==> src/rtl/player_motion.sv <==
// Player position, jump FSM, enemy hit test, lives and game-over on the 1-tick game clock.
// Buttons and overlap take effect on the next clk_1s edge; there is no backpressure.
module player_motion #(
    parameter int X_START      = 100,
    parameter int Y_GROUND     = 440,
    parameter int X_MIN        = 50,
    parameter int X_MAX        = 590,
    parameter int JUMP_HEIGHT  = 120,
    parameter int RISE_STEP    = 2,
    parameter int FALL_STEP    = 2,
    parameter int APEX_HOLD    = 20,
    parameter int SIZE         = 50,
    parameter int LIVES_INIT   = 3,
    parameter int INVULN_TICKS = 200
) (
    input  logic        clk_1s,
    input  logic        reset,
    input  logic        jump_btn,
    input  logic        left_btn,
    input  logic        right_btn,
    input  logic [15:0] x_enemy,
    input  logic [15:0] y_enemy,
    output logic [15:0] x_player,
    output logic [15:0] y_player,
    output logic        jumping,
    output logic        hit,
    output logic [1:0]  lives,
    output logic        game_over
);
    localparam int AW = (APEX_HOLD > 1) ? $clog2(APEX_HOLD) : 1;
    localparam int IW = $clog2(INVULN_TICKS + 1);

    localparam logic [15:0] L_X_START    = 16'(X_START);
    localparam logic [15:0] L_Y_GROUND   = 16'(Y_GROUND);
    localparam logic [15:0] L_X_MIN      = 16'(X_MIN);
    localparam logic [15:0] L_X_MAX      = 16'(X_MAX);
    localparam logic [15:0] L_APEX_Y     = 16'(Y_GROUND - JUMP_HEIGHT);
    localparam logic [15:0] L_RISE_STEP  = 16'(RISE_STEP);
    localparam logic [15:0] L_FALL_STEP  = 16'(FALL_STEP);
    localparam logic [16:0] L_RISE_LIMIT = 17'(Y_GROUND - JUMP_HEIGHT + RISE_STEP);
    localparam logic [16:0] L_GROUND17   = 17'(Y_GROUND);
    localparam logic [16:0] L_FALL17     = 17'(FALL_STEP);
    localparam logic [16:0] L_SIZE       = 17'(SIZE);
    localparam logic [AW-1:0] L_APEX_LD  = AW'(APEX_HOLD - 1);
    localparam logic [IW-1:0] L_INVULN   = IW'(INVULN_TICKS);
    localparam logic [1:0]  L_LIVES_INIT = 2'(LIVES_INIT);

    typedef enum logic [2:0] {S_GROUND, S_RISE, S_APEX, S_FALL, S_DEAD} state_t;

    state_t          r_state;
    logic [15:0]     r_x;
    logic [15:0]     r_y;
    logic [AW-1:0]   r_apex_cnt;
    logic [IW-1:0]   r_invuln;
    logic [1:0]      r_lives;
    logic            r_hit;
    logic            r_jump_prev;

    logic            w_jump_edge;
    logic [16:0]     w_dx;
    logic [16:0]     w_dy;
    logic            w_overlap;
    logic            w_hit;
    logic [15:0]     w_x_next;

    assign w_jump_edge = jump_btn & ~r_jump_prev;

    // Distances in 17 bits so the subtraction never wraps.
    assign w_dx = (r_x >= x_enemy) ? ({1'b0, r_x} - {1'b0, x_enemy}) : ({1'b0, x_enemy} - {1'b0, r_x});
    assign w_dy = (r_y >= y_enemy) ? ({1'b0, r_y} - {1'b0, y_enemy}) : ({1'b0, y_enemy} - {1'b0, r_y});
    assign w_overlap = (w_dx < L_SIZE) & (w_dy < L_SIZE);
    assign w_hit     = w_overlap & (r_invuln == '0) & (r_state != S_DEAD);

    always_comb begin
        w_x_next = r_x;
        if (left_btn & ~right_btn & (r_x > L_X_MIN))
            w_x_next = r_x - 16'd1;
        else if (right_btn & ~left_btn & (r_x < L_X_MAX))
            w_x_next = r_x + 16'd1;
    end

    always_ff @(posedge clk_1s) begin
        if (reset) begin
            r_state     <= S_GROUND;
            r_x         <= L_X_START;
            r_y         <= L_Y_GROUND;
            r_apex_cnt  <= '0;
            r_invuln    <= '0;
            r_lives     <= L_LIVES_INIT;
            r_hit       <= 1'b0;
            r_jump_prev <= 1'b0;
        end else begin
            r_jump_prev <= jump_btn;
            if (r_state != S_DEAD) begin
                r_x <= w_x_next;
                case (r_state)
                    S_GROUND: if (w_jump_edge) r_state <= S_RISE;
                    S_RISE: begin
                        if ({1'b0, r_y} <= L_RISE_LIMIT) begin
                            r_y        <= L_APEX_Y;
                            r_apex_cnt <= L_APEX_LD;
                            r_state    <= S_APEX;
                        end else begin
                            r_y <= r_y - L_RISE_STEP;
                        end
                    end
                    S_APEX: begin
                        if (r_apex_cnt == '0) r_state <= S_FALL;
                        else                  r_apex_cnt <= r_apex_cnt - AW'(1);
                    end
                    S_FALL: begin
                        if (({1'b0, r_y} + L_FALL17) >= L_GROUND17) begin
                            r_y     <= L_Y_GROUND;
                            r_state <= S_GROUND;
                        end else begin
                            r_y <= r_y + L_FALL_STEP;
                        end
                    end
                    default: r_state <= S_DEAD;
                endcase
                r_hit <= w_hit;
                // The fatal hit overrides whatever jump transition was chosen above.
                if (w_hit) begin
                    r_lives  <= r_lives - 2'd1;
                    r_invuln <= L_INVULN;
                    if (r_lives == 2'd1) r_state <= S_DEAD;
                end else if (r_invuln != '0) begin
                    r_invuln <= r_invuln - IW'(1);
                end
            end else begin
                r_hit <= 1'b0;
            end
        end
    end

    assign x_player  = r_x;
    assign y_player  = r_y;
    assign jumping   = (r_state == S_RISE) | (r_state == S_APEX) | (r_state == S_FALL);
    assign hit       = r_hit;
    assign lives     = r_lives;
    assign game_over = (r_state == S_DEAD);

endmodule

==> config.mk <==
export PLATFORM = ihp-sg13g2
export DESIGN_NAME = player_motion
export DESIGN_NICKNAME = d
export VERILOG_FILES = /design/src/rtl/player_motion.sv
export SDC_FILE = /design/constraint.sdc
export NUM_CORES = 1
export LEC_CHECK = 0
export ABC_AREA = 1
export BUFFER_PORTS_ARGS = -buffer_cell sg13g2_buf_1
export CAP_MARGIN = 20
export CORE_ASPECT_RATIO = 1.75
export CORE_MARGIN = 18
export CORE_UTILIZATION = 40
export CTS_BUF_LIST = sg13g2_buf_4 sg13g2_buf_8 sg13g2_buf_16
export DETAILED_ROUTE_END_ITERATION = 7
export PLACE_DENSITY_LB_ADDON = 0.15
export SKIP_LAST_GASP = 1
export SLEW_MARGIN = 25
export SYNTH_ARGS = -nofsm -noshare
export SYNTH_HDL_FRONTEND = slang
export SYNTH_SLANG_ARGS = --single-unit
==> constraint.sdc <==
create_clock -name clk_1s -period 2.8 [get_ports clk_1s]
set_input_delay 0.28 -clock clk_1s [delete_from_list [all_inputs] [get_ports clk_1s]]
set_output_delay 0.28 -clock clk_1s [all_outputs]
set_load 0.005 [all_outputs]
==> run metrics, run 1 <==
run status=complete, no violations; Die Span X=164.5 um; tap cells=0; PD cells=228.3 nW/um2; Die Area=42890 um2; final hold slack=0.2643 ns; Max FO, Critical Path=8; Clock Tree Buf Depth=2; H-Tree Level Count=3; Setup crit start kind=register; fraction of layout cells with a size suffix above 1=9.350%; Worst Path Buf+Inv=3; initial antenna violation count=0; Post-Syn Instances=1090; leakage power=1021 nW; CTS tree=built; Synth Flop Type=dfrbpq_1; crit share post-route=91.37%; MaxCap Viol Count=0; drt first pass iters=5; clock sinks=51; Root Buffer=buf_8; final setup vio count=0; Boundary Pins=74; Period minus WS final=2.558 ns; initial core utilization=40.42%; vias in the first global route=6519; DR vias=7011; Syn Area/Cell=10.60 um2; routability congestion estimate=0.5182; diode count=0; Buffers on Ports=72; delay-heaviest family, CP=simple AND/OR/NAND/NOR gates; most frequent cells in the layout=209 x nand2_1, 168 x inv_1, 125 x nor2_1; Detail Placement HPWL=22670 um; commonest non-fill, non-tap cell in the layout=nand2_1; Net Sw Frac=36.32%; Routed WL per cell=21.47 um; CP dominant cell by count=nand2_2; largest net degree at the start of global routing=9; area of the mapped netlist=11550 um2; Int Pwr=0.001808 W; DR vias/cell=5.700; yosys warns=1; Crit path largest cell delay=0.23 ns; combinational fraction of design power=41.9%; Seq/Total Area, Yosys=21.63%; Skew-Pair Late Insertion Delay=0.18 ns; FILL cells=1985; row count=59; Area Growth Syn to Fin=7.696%; total power=0.002840 W; CP Data Required Time=2.85 ns; total CTS buffers=9; Std-Cell Core Area=28580 um2; drt drc=0; worst-margin pin slew=0.3180 ns; pins over their fanout limit=0; Post-CTS Hold Fix Bufs=0; Max VDD drop=5.898 mV; type of the worst setup path=reg2reg; Hold Fails Final Rpt=0; crit path DAT=2.61 ns; Hold Path Class=in2reg; Max Clk Rate=390.9 MHz; clock skew=0.008727 ns; final slew viol count=0; Post-DRT Antenna Nets=0; NetSw=0.001032 W; global-route wire length before repair=41140 um; Max stage delay cell, worst path=dfrbpq_1; gr usage total=8.311%; Clk pwr share=15.8%; Routed WL=26400 um; Seq pwr share=42.3%; Worst setup EP type=register; clock transition at the registers of the reported paths=0.03 ns; die height=260.8 um; fin nets=1264; initial drt markers=420; Seq cells post-synth=51; GR Overflow Total=0; relative slew slack=87.32%; synth unique cells=35
per-stage QoR:
step / cells / setup TNS [ns] / utilization [%] / setup WS, ns / cell area (um2)
floorplan: 1140 / 0 / - / 0.6346 / 11920
global route: 1230 / -0.03262 / 43.53 / -0.01067 / 12440
finish: 1230 / 0 / 43.53 / 0.2416 / 12440
CTS: 1228 / 0 / 43.39 / 0.1584 / 12400
detailed placement: 1214 / 0 / 42.56 / 0.09909 / 12160
global placement: 1214 / 0 / 42.56 / 0.1491 / 12160
worst reg2reg max path, stage delays in order, from the launching register on:
cell and delay, ns:
dfrbpq_1 0.23, inv_4 0.07, nor2_1 0.11, inv_1 0.08
nand2_2 0.06, nor2_2 0.06, a22oi_1 0.17, nand2_2 0.09
nand2_1 0.04, nand2_1 0.06, nand2_2 0.05, nand2_2 0.10
nand2_2 0.10, buf_1 0.20, nand3_1 0.13, nand2_1 0.06
nand2_1 0.09, xor2_1 0.13, nor2_2 0.08, nand2_2 0.06
nor2_2 0.06, nand2_2 0.11, nand2_2 0.07, nand2_2 0.11
nand2_2 0.05, a21oi_2 0.05
path summary, 6_finish.rpt:
path / from / to / slack [ns] / depth (start not counted)
setup / recovery: y_player[7] / r_invuln[5] / 0.24 / 25
hold reg to reg: r_invuln[2] / r_invuln[2] / 0.31 / 2
hold / removal: reset / y_player[2] / 0.26 / 2
setup reg to reg: y_player[7] / r_invuln[5] / 0.24 / 25
cell usage after synthesis, types with 5 or more instances:
cell      instances  area [um2]
a21o_1            8       101.6
a21oi_1         100       907.2
a21oi_2           7       101.6
a221oi_1          9       130.6
a22oi_1          10       108.5
and2_1            6       54.43
buf_1            17       123.4
buf_4             5       72.58
buf_8            13       306.6
dfrbpq_1         51        2498
inv_1           163       887.2
inv_2            19       137.9
inv_4             8       87.09
nand2_1         209        1517
nand2_2          36       391.9
nand2b_1         14       127.0
nand3_1          65       589.7
nand4_1          12       130.6
nor2_1          127       921.7
nor2_2           20       217.7
nor2b_1          15       136.1
nor3_1           11       99.79
nor4_1            7       76.20
o21ai_1          85       771.1
xnor2_1          43       624.2
xor2_1           15       217.7
power by group through the flow:
stage	Sequential [W]	Clock (W)	Combinational (W)
after floorplan	0.00118	0	0.000979
after global placement	0.00121	0	0.00118
after detailed placement	0.00121	0	0.00119
after CTS	0.00120	0.000464	0.00119
after global routing	0.00121	0.000488	0.00134
final	0.00120	0.000448	0.00119
cell families after synthesis:
family,count (synthesis),share of synthesized area (%)
and+or+nand+nor,531,37.92
buffers and inverters,229,14.69
other,2,0.1257
AOI/OAI and AO/OA,219,18.36
xor gates and xnor gates,58,7.288
DFF,51,21.63
registers in the layout, indices dropped and copies added, names as in the netlist:
name / flops
hit: 1
lives: 2
r_apex_cnt: 5
r_invuln: 8
r_jump_prev: 1
r_state: 3
x_player: 16
y_player: 15
metal layers:
| metal | track usage, % | wire length, um | vias to the layer above |
|---|---|---|---|
| Metal5 | 0 | 5 | - |
| Metal2 | 24.09 | 15200 | 3067 |
| Metal1 | - | - | 3713 |
| Metal4 | 0.1645 | 1738 | 2 |
| Metal3 | 10.32 | 9458 | 229 |
repair_timing:
| action | CTS | global route |
|---|---|---|
| endpoints found under the hold margin | 0 | 0 |
| setup buffers | 0 | 2 |
| setup endpoints to repair | 0 | 14 |
| gates resized for setup | 0 | 10 |
layout make-up:
type | instances | area, um2 | share of cell area [%]
timing repair buffer | 114 | 834.6 | 6.708
inverter | 191 | 1130 | 9.086
clock buffer | 9 | 212.3 | 1.706
multi-input combinational | 808 | 7350 | 59.08
tie | 52 | 377.4 | 3.033
clock inverter | 5 | 27.22 | 0.2188
sequential | 51 | 2509 | 20.17
(Power assumes the default switching activity.)
==> run 2: changes to the inputs <==
--- a/config.mk
+++ b/config.mk
@@ -5,7 +5,6 @@
 export SDC_FILE = /design/constraint.sdc
 export NUM_CORES = 1
 export LEC_CHECK = 0
-export ABC_AREA = 1
 export BUFFER_PORTS_ARGS = -buffer_cell sg13g2_buf_1
 export CAP_MARGIN = 20
 export CORE_ASPECT_RATIO = 1.75
==> constraint.sdc (replaced) <==
create_clock -name clk_1s -period 3.2 [get_ports clk_1s]
set_input_delay 0.32 -clock clk_1s [delete_from_list [all_inputs] [get_ports clk_1s]]
set_output_delay 0.32 -clock clk_1s [all_outputs]
set_load 0.005 [all_outputs]
==> run metrics, run 2 <==
Crit. path cell count=14 (-44%); Std-Cell Core Area=29500 um2 (+3.2%); Seq/Total Area, Yosys=20.99% (-0.64 points); final hold slack=0.3001 ns (+0.03580 ns); crit path DAT=3.00 ns (+0.39 ns); Worst Reg-to-Reg Cells=14 (-44%); vias in the first global route=6883 (+5.6%); largest area contributor in the netlist=dfrbpq_1; Seq cells post-synth=51 (unchanged); Die Span X=166.4 um (+1.2%); DR vias=7399 (+5.5%); die height=264.2 um (+1.3%); worst-margin pin slew=0.4637 ns (+0.1458 ns); Crit Reg-Reg Endpoint=r_invuln[6]; Worst Setup EP=r_invuln[6]; fin nets=1139 (-9.9%); Setup TNS=0 ns (unchanged); relative slew slack=81.50% (-5.8 points); leakage power=1082 nW (+5.9%); crit share post-route=92.60% (+1.2 points); Seq pwr share=47.8% (+5.5 points); crit-path cells=xnor2_1, and4_1, nand4_1, a21o_1, nand3_1, buf_1, a221oi_1, nor4_2, a221oi_1, nor4_2, nand4_1, buf_1, or2_1, a221oi_1; Post-CTS Hold Fix Bufs=0 (unchanged); largest net degree at the start of global routing=9 (unchanged); Int Pwr=0.001406 W (-22%); MaxCap Viol Count=0 (unchanged); routability congestion estimate=0.4910 (-5.2%); most common cell in the synthesized netlist=o21ai_1; row count=60 (+1.7%); initial core utilization=40.34% (-0.073 points); Post-Syn Instances=1001 (-8.2%); Worst Path Buf+Inv=2 (-1); gr usage total=9.372% (+1.1 points); combinational fraction of design power=33.7% (-8.2 points); yosys warns=1 (unchanged); most frequent cells in the layout=122 x buf_1, 108 x o21ai_1, 104 x nor2_1; Max FO, Critical Path=8 (unchanged); synth unique cells=42 (+20%); Detail Placement HPWL=26020 um (+15%); Max Clk Rate=337.5 MHz (-14%); NetSw=0.0006229 W (-40%); area of the mapped netlist=11900 um2 (+3.0%); Root Buffer=buf_8; CTS tree=built; fraction of layout cells with a size suffix above 1=2.353% (-7.0 points); Setup crit start kind=register; Area Growth Syn to Fin=4.375%; Net Sw Frac=30.68% (-5.6 points); Routed WL per cell=27.59 um (+29%); total CTS buffers=9 (unchanged); RSZ-0062 raised after global routing=no; PD cells=163.4 nW/um2 (-28%); CP dominant cell by count=a221oi_1; Hold Fails Final Rpt=0 (unchanged); CP Data Required Time=3.24 ns (+0.39 ns); Buffers on Ports=72 (unchanged); H-Tree Level Count=3 (unchanged); CP startpoint=x_player[6]; Hold Path Class=in2reg; GR Overflow Total=0 (unchanged); Reg2Reg Setup Slack=0.24 ns (about the same); Clock Tree Buf Depth=2 (unchanged); clock transition at the registers of the reported paths=0.03 ns (about the same); Non-Filler Instances=1105 (-10%); Routed WL=30490 um (+15%); Clk pwr share=18.4% (+2.6 points); Period minus WS final=2.963 ns (+0.4047 ns); worst r2r src=x_player[6]; top cell type's share of synthesized area=20.99% (-0.64 points); Die Area=43960 um2 (+2.5%); drt first pass iters=5 (unchanged); global-route wire length before repair=46730 um (+14%); final setup vio count=0 (unchanged); drt drc=0 (unchanged); Post-CTS Setup Repair Bufs=0 (unchanged); pins over their fanout limit=0 (unchanged); run status=complete, no violations; Max VDD drop=2.628 mV (-55%); post-layout util=42.11% (-1.4 points); clock skew=0.004999 ns (-0.003728 ns); Syn Area/Cell=11.89 um2 (+12%); final slew viol count=0 (unchanged); Post-DRT Antenna Nets=0 (unchanged); DR vias/cell=6.696 (+17%); Crit path largest cell delay=0.30 ns (+0.07 ns); commonest non-fill, non-tap cell in the layout=buf_1; max FFs per register=16 (unchanged); initial antenna violation count=0 (unchanged); delay-heaviest family, CP=simple AND/OR/NAND/NOR gates; Synth Flop Type=dfrbpq_1; Skew-Pair Late Insertion Delay=0.18 ns (about the same); post-cts resize count=0 (unchanged); ranking of synthesized cells by area=dfrbpq_1 21%, o21ai_1 8.2%, nor2_1 6.3%, a21oi_1 5.9%, xnor2_1 5.0%; clock sinks=51 (unchanged); Commonest cells post-synth=108 x o21ai_1, 104 x nor2_1, 79 x nand2_1; type of the worst setup path=reg2reg; Worst setup EP type=register; Boundary Pins=74 (unchanged); initial drt markers=560 (+33%); FILL cells=2027 (+2.1%); diode count=0 (unchanged); Max stage delay cell, worst path=dfrbpq_1; tap cells=0 (unchanged); placed cell count=1091 (-10%)
==> run 2: worst min path at each step <==
stage	from	end	cells after the start
floorplan	r_invuln[3]	hit	1
global placement	r_apex_cnt[2]	r_apex_cnt[2]	2
detailed placement	r_apex_cnt[2]	r_apex_cnt[2]	2
CTS	jump_btn	r_jump_prev	2
global route	jump_btn	r_jump_prev	2
finish	jump_btn	r_jump_prev	2
==> run 2: power groups by stage <==
| stage | Clock (W) | Sequential [W] | Combinational (W) |
|---|---|---|---|
| detailed placement | 0 | 0.000980 | 0.000677 |
| global route | 0.000408 | 0.000978 | 0.000762 |
| global placement | 0 | 0.000980 | 0.000682 |
| floorplan | 0 | 0.000951 | 0.000560 |
| finish | 0.000374 | 0.000971 | 0.000685 |
| CTS | 0.000387 | 0.000972 | 0.000682 |
==> run 2: cells by family (layout without fill, tap and decap cells) <==
logic type	Yosys count	after routing	synth area share, %
compound gates	257	257	22.13
xor+xnor	56	56	6.830
buf+inv	120	174	9.863
flops	51	51	20.99
mux	12	12	1.997
other cells	2	52	0.1220
simple gates	503	503	38.07
==> run 2: stage by stage <==
stage | instance area [um2] | total power [W] | setup slack [ns]
global placement | 12180 | 0.001661 | 0.2009
global route | 12420 | 0.002148 | 0.04086
floorplan | 12270 | 0.001512 | 0.7123
CTS | 12420 | 0.002040 | 0.2648
finish | 12420 | 0.002030 | 0.2369
detailed placement | 12180 | 0.001658 | 0.1796
==> run 2: worst reg2reg max path, stage by stage, from the launching register on <==
cell	delay, ns
dfrbpq_1	0.30
xnor2_1	0.24
and4_1	0.23
nand4_1	0.25
a21o_1	0.25
nand3_1	0.16
buf_1	0.15
a221oi_1	0.10
nor4_2	0.16
a221oi_1	0.13
nor4_2	0.18
nand4_1	0.21
buf_1	0.17
or2_1	0.17
a221oi_1	0.13
==> run 2: final cells by class <==
type | instances | area, um2 | area share, %
clock inverters | 5 | 27.22 | 0.2191
multi-input cells | 828 | 8216 | 66.13
flip-flops and latches | 51 | 2498 | 20.11
tie cells | 52 | 377.4 | 3.038
repair buffers | 122 | 885.4 | 7.127
clock buffers | 9 | 212.3 | 1.709
inverters | 38 | 206.8 | 1.665
==> run 2: metal layers <==
| layer | wire length (um) | part of all wire, % | global-route usage [%] | vias to the layer above |
|---|---|---|---|---|
| Metal5 | 0 | 0 | 0 | - |
| Metal2 | 16950 | 56 | 27.66 | 3388 |
| Metal1 | - | - | - | 3682 |
| Metal4 | 2909 | 9.5 | 1.087 | 0 |
| Metal3 | 10630 | 35 | 11.10 | 329 |
==> run 3: changes to the inputs <==
--- a/config.mk
+++ b/config.mk
@@ -10,7 +10,7 @@
 export CORE_ASPECT_RATIO = 1.75
 export CORE_MARGIN = 18
 export CORE_UTILIZATION = 40
-export CTS_BUF_LIST = sg13g2_buf_4 sg13g2_buf_8 sg13g2_buf_16
+export CTS_BUF_LIST = sg13g2_buf_4
 export DETAILED_ROUTE_END_ITERATION = 7
 export PLACE_DENSITY_LB_ADDON = 0.15
 export SKIP_LAST_GASP = 1
==> run metrics, run 3 (same netlist as run 2, synthesis figures left out) <==
PD cells=154.3 nW/um2 (-5.6%); top routing layer used=Metal4; clock skew=0.009436 ns (+0.004437 ns); CP Data Required Time=3.30 ns (+0.06 ns); post-cts resize count=0 (unchanged); drt drc=0 (unchanged); Setup crit start kind=register; CTS tree=built; die height=264.2 um (unchanged); Area Growth Syn to Fin=3.689%; RSZ-0062 raised after global routing=no; commonest non-fill, non-tap cell in the layout=buf_1; Max FO, Critical Path=8 (unchanged); crit share post-route=93.09% (+0.49 points); fin nets=1139 (unchanged); max FFs per register=16 (unchanged); Die Area=43960 um2 (unchanged); total CTS buffers=9 (unchanged); Setup TNS=0 ns (unchanged); final setup vio count=0 (unchanged); Hold Fails Final Rpt=0 (unchanged); Metal2 Wirelength=16880 um (-0.43%); final hold slack=0.2378 ns (-0.06224 ns); clock sinks=51 (unchanged); Period minus WS final=2.979 ns (+0.01573 ns); fraction of layout cells with a size suffix above 1=2.353% (unchanged); Buffers on Ports=72 (unchanged); tap cells=0 (unchanged); Post-DRT Antenna Nets=0 (unchanged); initial core utilization=40.34% (unchanged); Post-CTS Setup Repair Bufs=0 (unchanged); Post-CTS Hold Fix Bufs=0 (unchanged); H-Tree Level Count=3 (unchanged); Std-Cell Core Area=29500 um2 (unchanged); MaxCap Viol Count=0 (unchanged); gr usage total=9.352% (-0.020 points); vias in the first global route=6887 (+0.058%); Detail Placement HPWL=26020 um (unchanged); Die Span X=166.4 um (unchanged); pins over their fanout limit=0 (unchanged); initial antenna violation count=0 (unchanged); largest net degree at the start of global routing=9 (unchanged); Boundary Pins=74 (unchanged); leakage power=1084 nW (+0.18%); Max Clk Rate=335.7 MHz (-0.53%); row count=60 (unchanged); run status=complete, no violations; Root Buffer=buf_4; type of the worst setup path=reg2reg; Clock Tree Buf Depth=2 (unchanged); routability congestion estimate=0.4910 (unchanged); Routed WL per cell=27.62 um (+0.10%); initial drt markers=543 (-3.0%); final slew viol count=0 (unchanged); GR Overflow Total=0 (unchanged); Max VDD drop=2.170 mV (-17%); Skew-Pair Late Insertion Delay=0.24 ns (+0.06 ns); relative slew slack=81.40% (-0.10 points); DR vias/cell=6.669 (-0.41%); Hold Path Class=in2reg; FILL cells=2033 (+0.30%); most frequent cells in the layout=122 x buf_1, 108 x o21ai_1, 104 x nor2_1; Worst setup EP type=register; clock transition at the registers of the reported paths=0.05 ns (+0.02 ns); drt first pass iters=5 (unchanged); Metal4 WL post-DR=2999 um (+3.1%); DR vias=7369 (-0.41%); worst-margin pin slew=0.4663 ns (+0.002546 ns); Routed WL=30520 um (+0.10%); WL Metal3=10640 um (+0.13%); diode count=0 (unchanged); crit path DAT=3.08 ns (+0.08 ns); global-route wire length before repair=46660 um (-0.14%)
## run 3: changes by cell type in the layout (fill, tap and decap cells not counted)
cell	previous run	this run
buf_4	0	9
buf_8	9	0
## run 3: final timing paths
check           startpoint       endpoint  slack (ns)  depth (start not counted)
max            x_player[6]    r_invuln[6]        0.22                         14
min reg2reg  r_apex_cnt[2]  r_apex_cnt[2]        0.31                          2
max reg2reg    x_player[6]    r_invuln[6]        0.22                         14
min               jump_btn    r_jump_prev        0.24                          2
## run 3: critical path: stages (launching register included)
cell and delay (ns):
dfrbpq_1 0.31, xnor2_1 0.25, and4_1 0.24, nand4_1 0.25
a21o_1 0.25, nand3_1 0.16, buf_1 0.15, a221oi_1 0.10
nor4_2 0.16, a221oi_1 0.14, nor4_2 0.17, nand4_1 0.21
buf_1 0.17, or2_1 0.17, a221oi_1 0.13
## run 3: cell type report
class	instances	area (um2)	area share (%)
Multi-Input combinational cell	828	8216	66.57
Sequential cell	51	2498	20.24
Timing Repair Buffer	122	885.4	7.174
Tie cell	52	377.4	3.058
Inverter	38	206.8	1.676
Clock buffer	9	130.6	1.059
Clock inverter	5	27.22	0.2205
## run 3: power by group
group          internal, W  switching (W)  total, W
clock             0.000108       0.000143  0.000252
sequential        0.000918      0.0000493  0.000967
combinational     0.000273       0.000412  0.000684
total              0.00130       0.000604   0.00190
## run 3: per-layer routing
metal	vias up	track usage, %
Metal5	-	0
Metal1	3679	-
Metal4	0	1.150
Metal2	3370	27.59
Metal3	320	11.04
## run 3: stage by stage
step	area, um2	setup slack (ns)	std cells	total power, W	utilization, %
floorplan	12270	0.7123	1051	0.001512	-
global placement	12180	0.2009	1091	0.001661	41.30
detailed placement	12180	0.1796	1091	0.001658	41.30
CTS	12340	0.2595	1105	0.001915	41.83
global route	12340	0.03907	1105	0.002020	41.83
finish	12340	0.2212	1105	0.001904	41.83
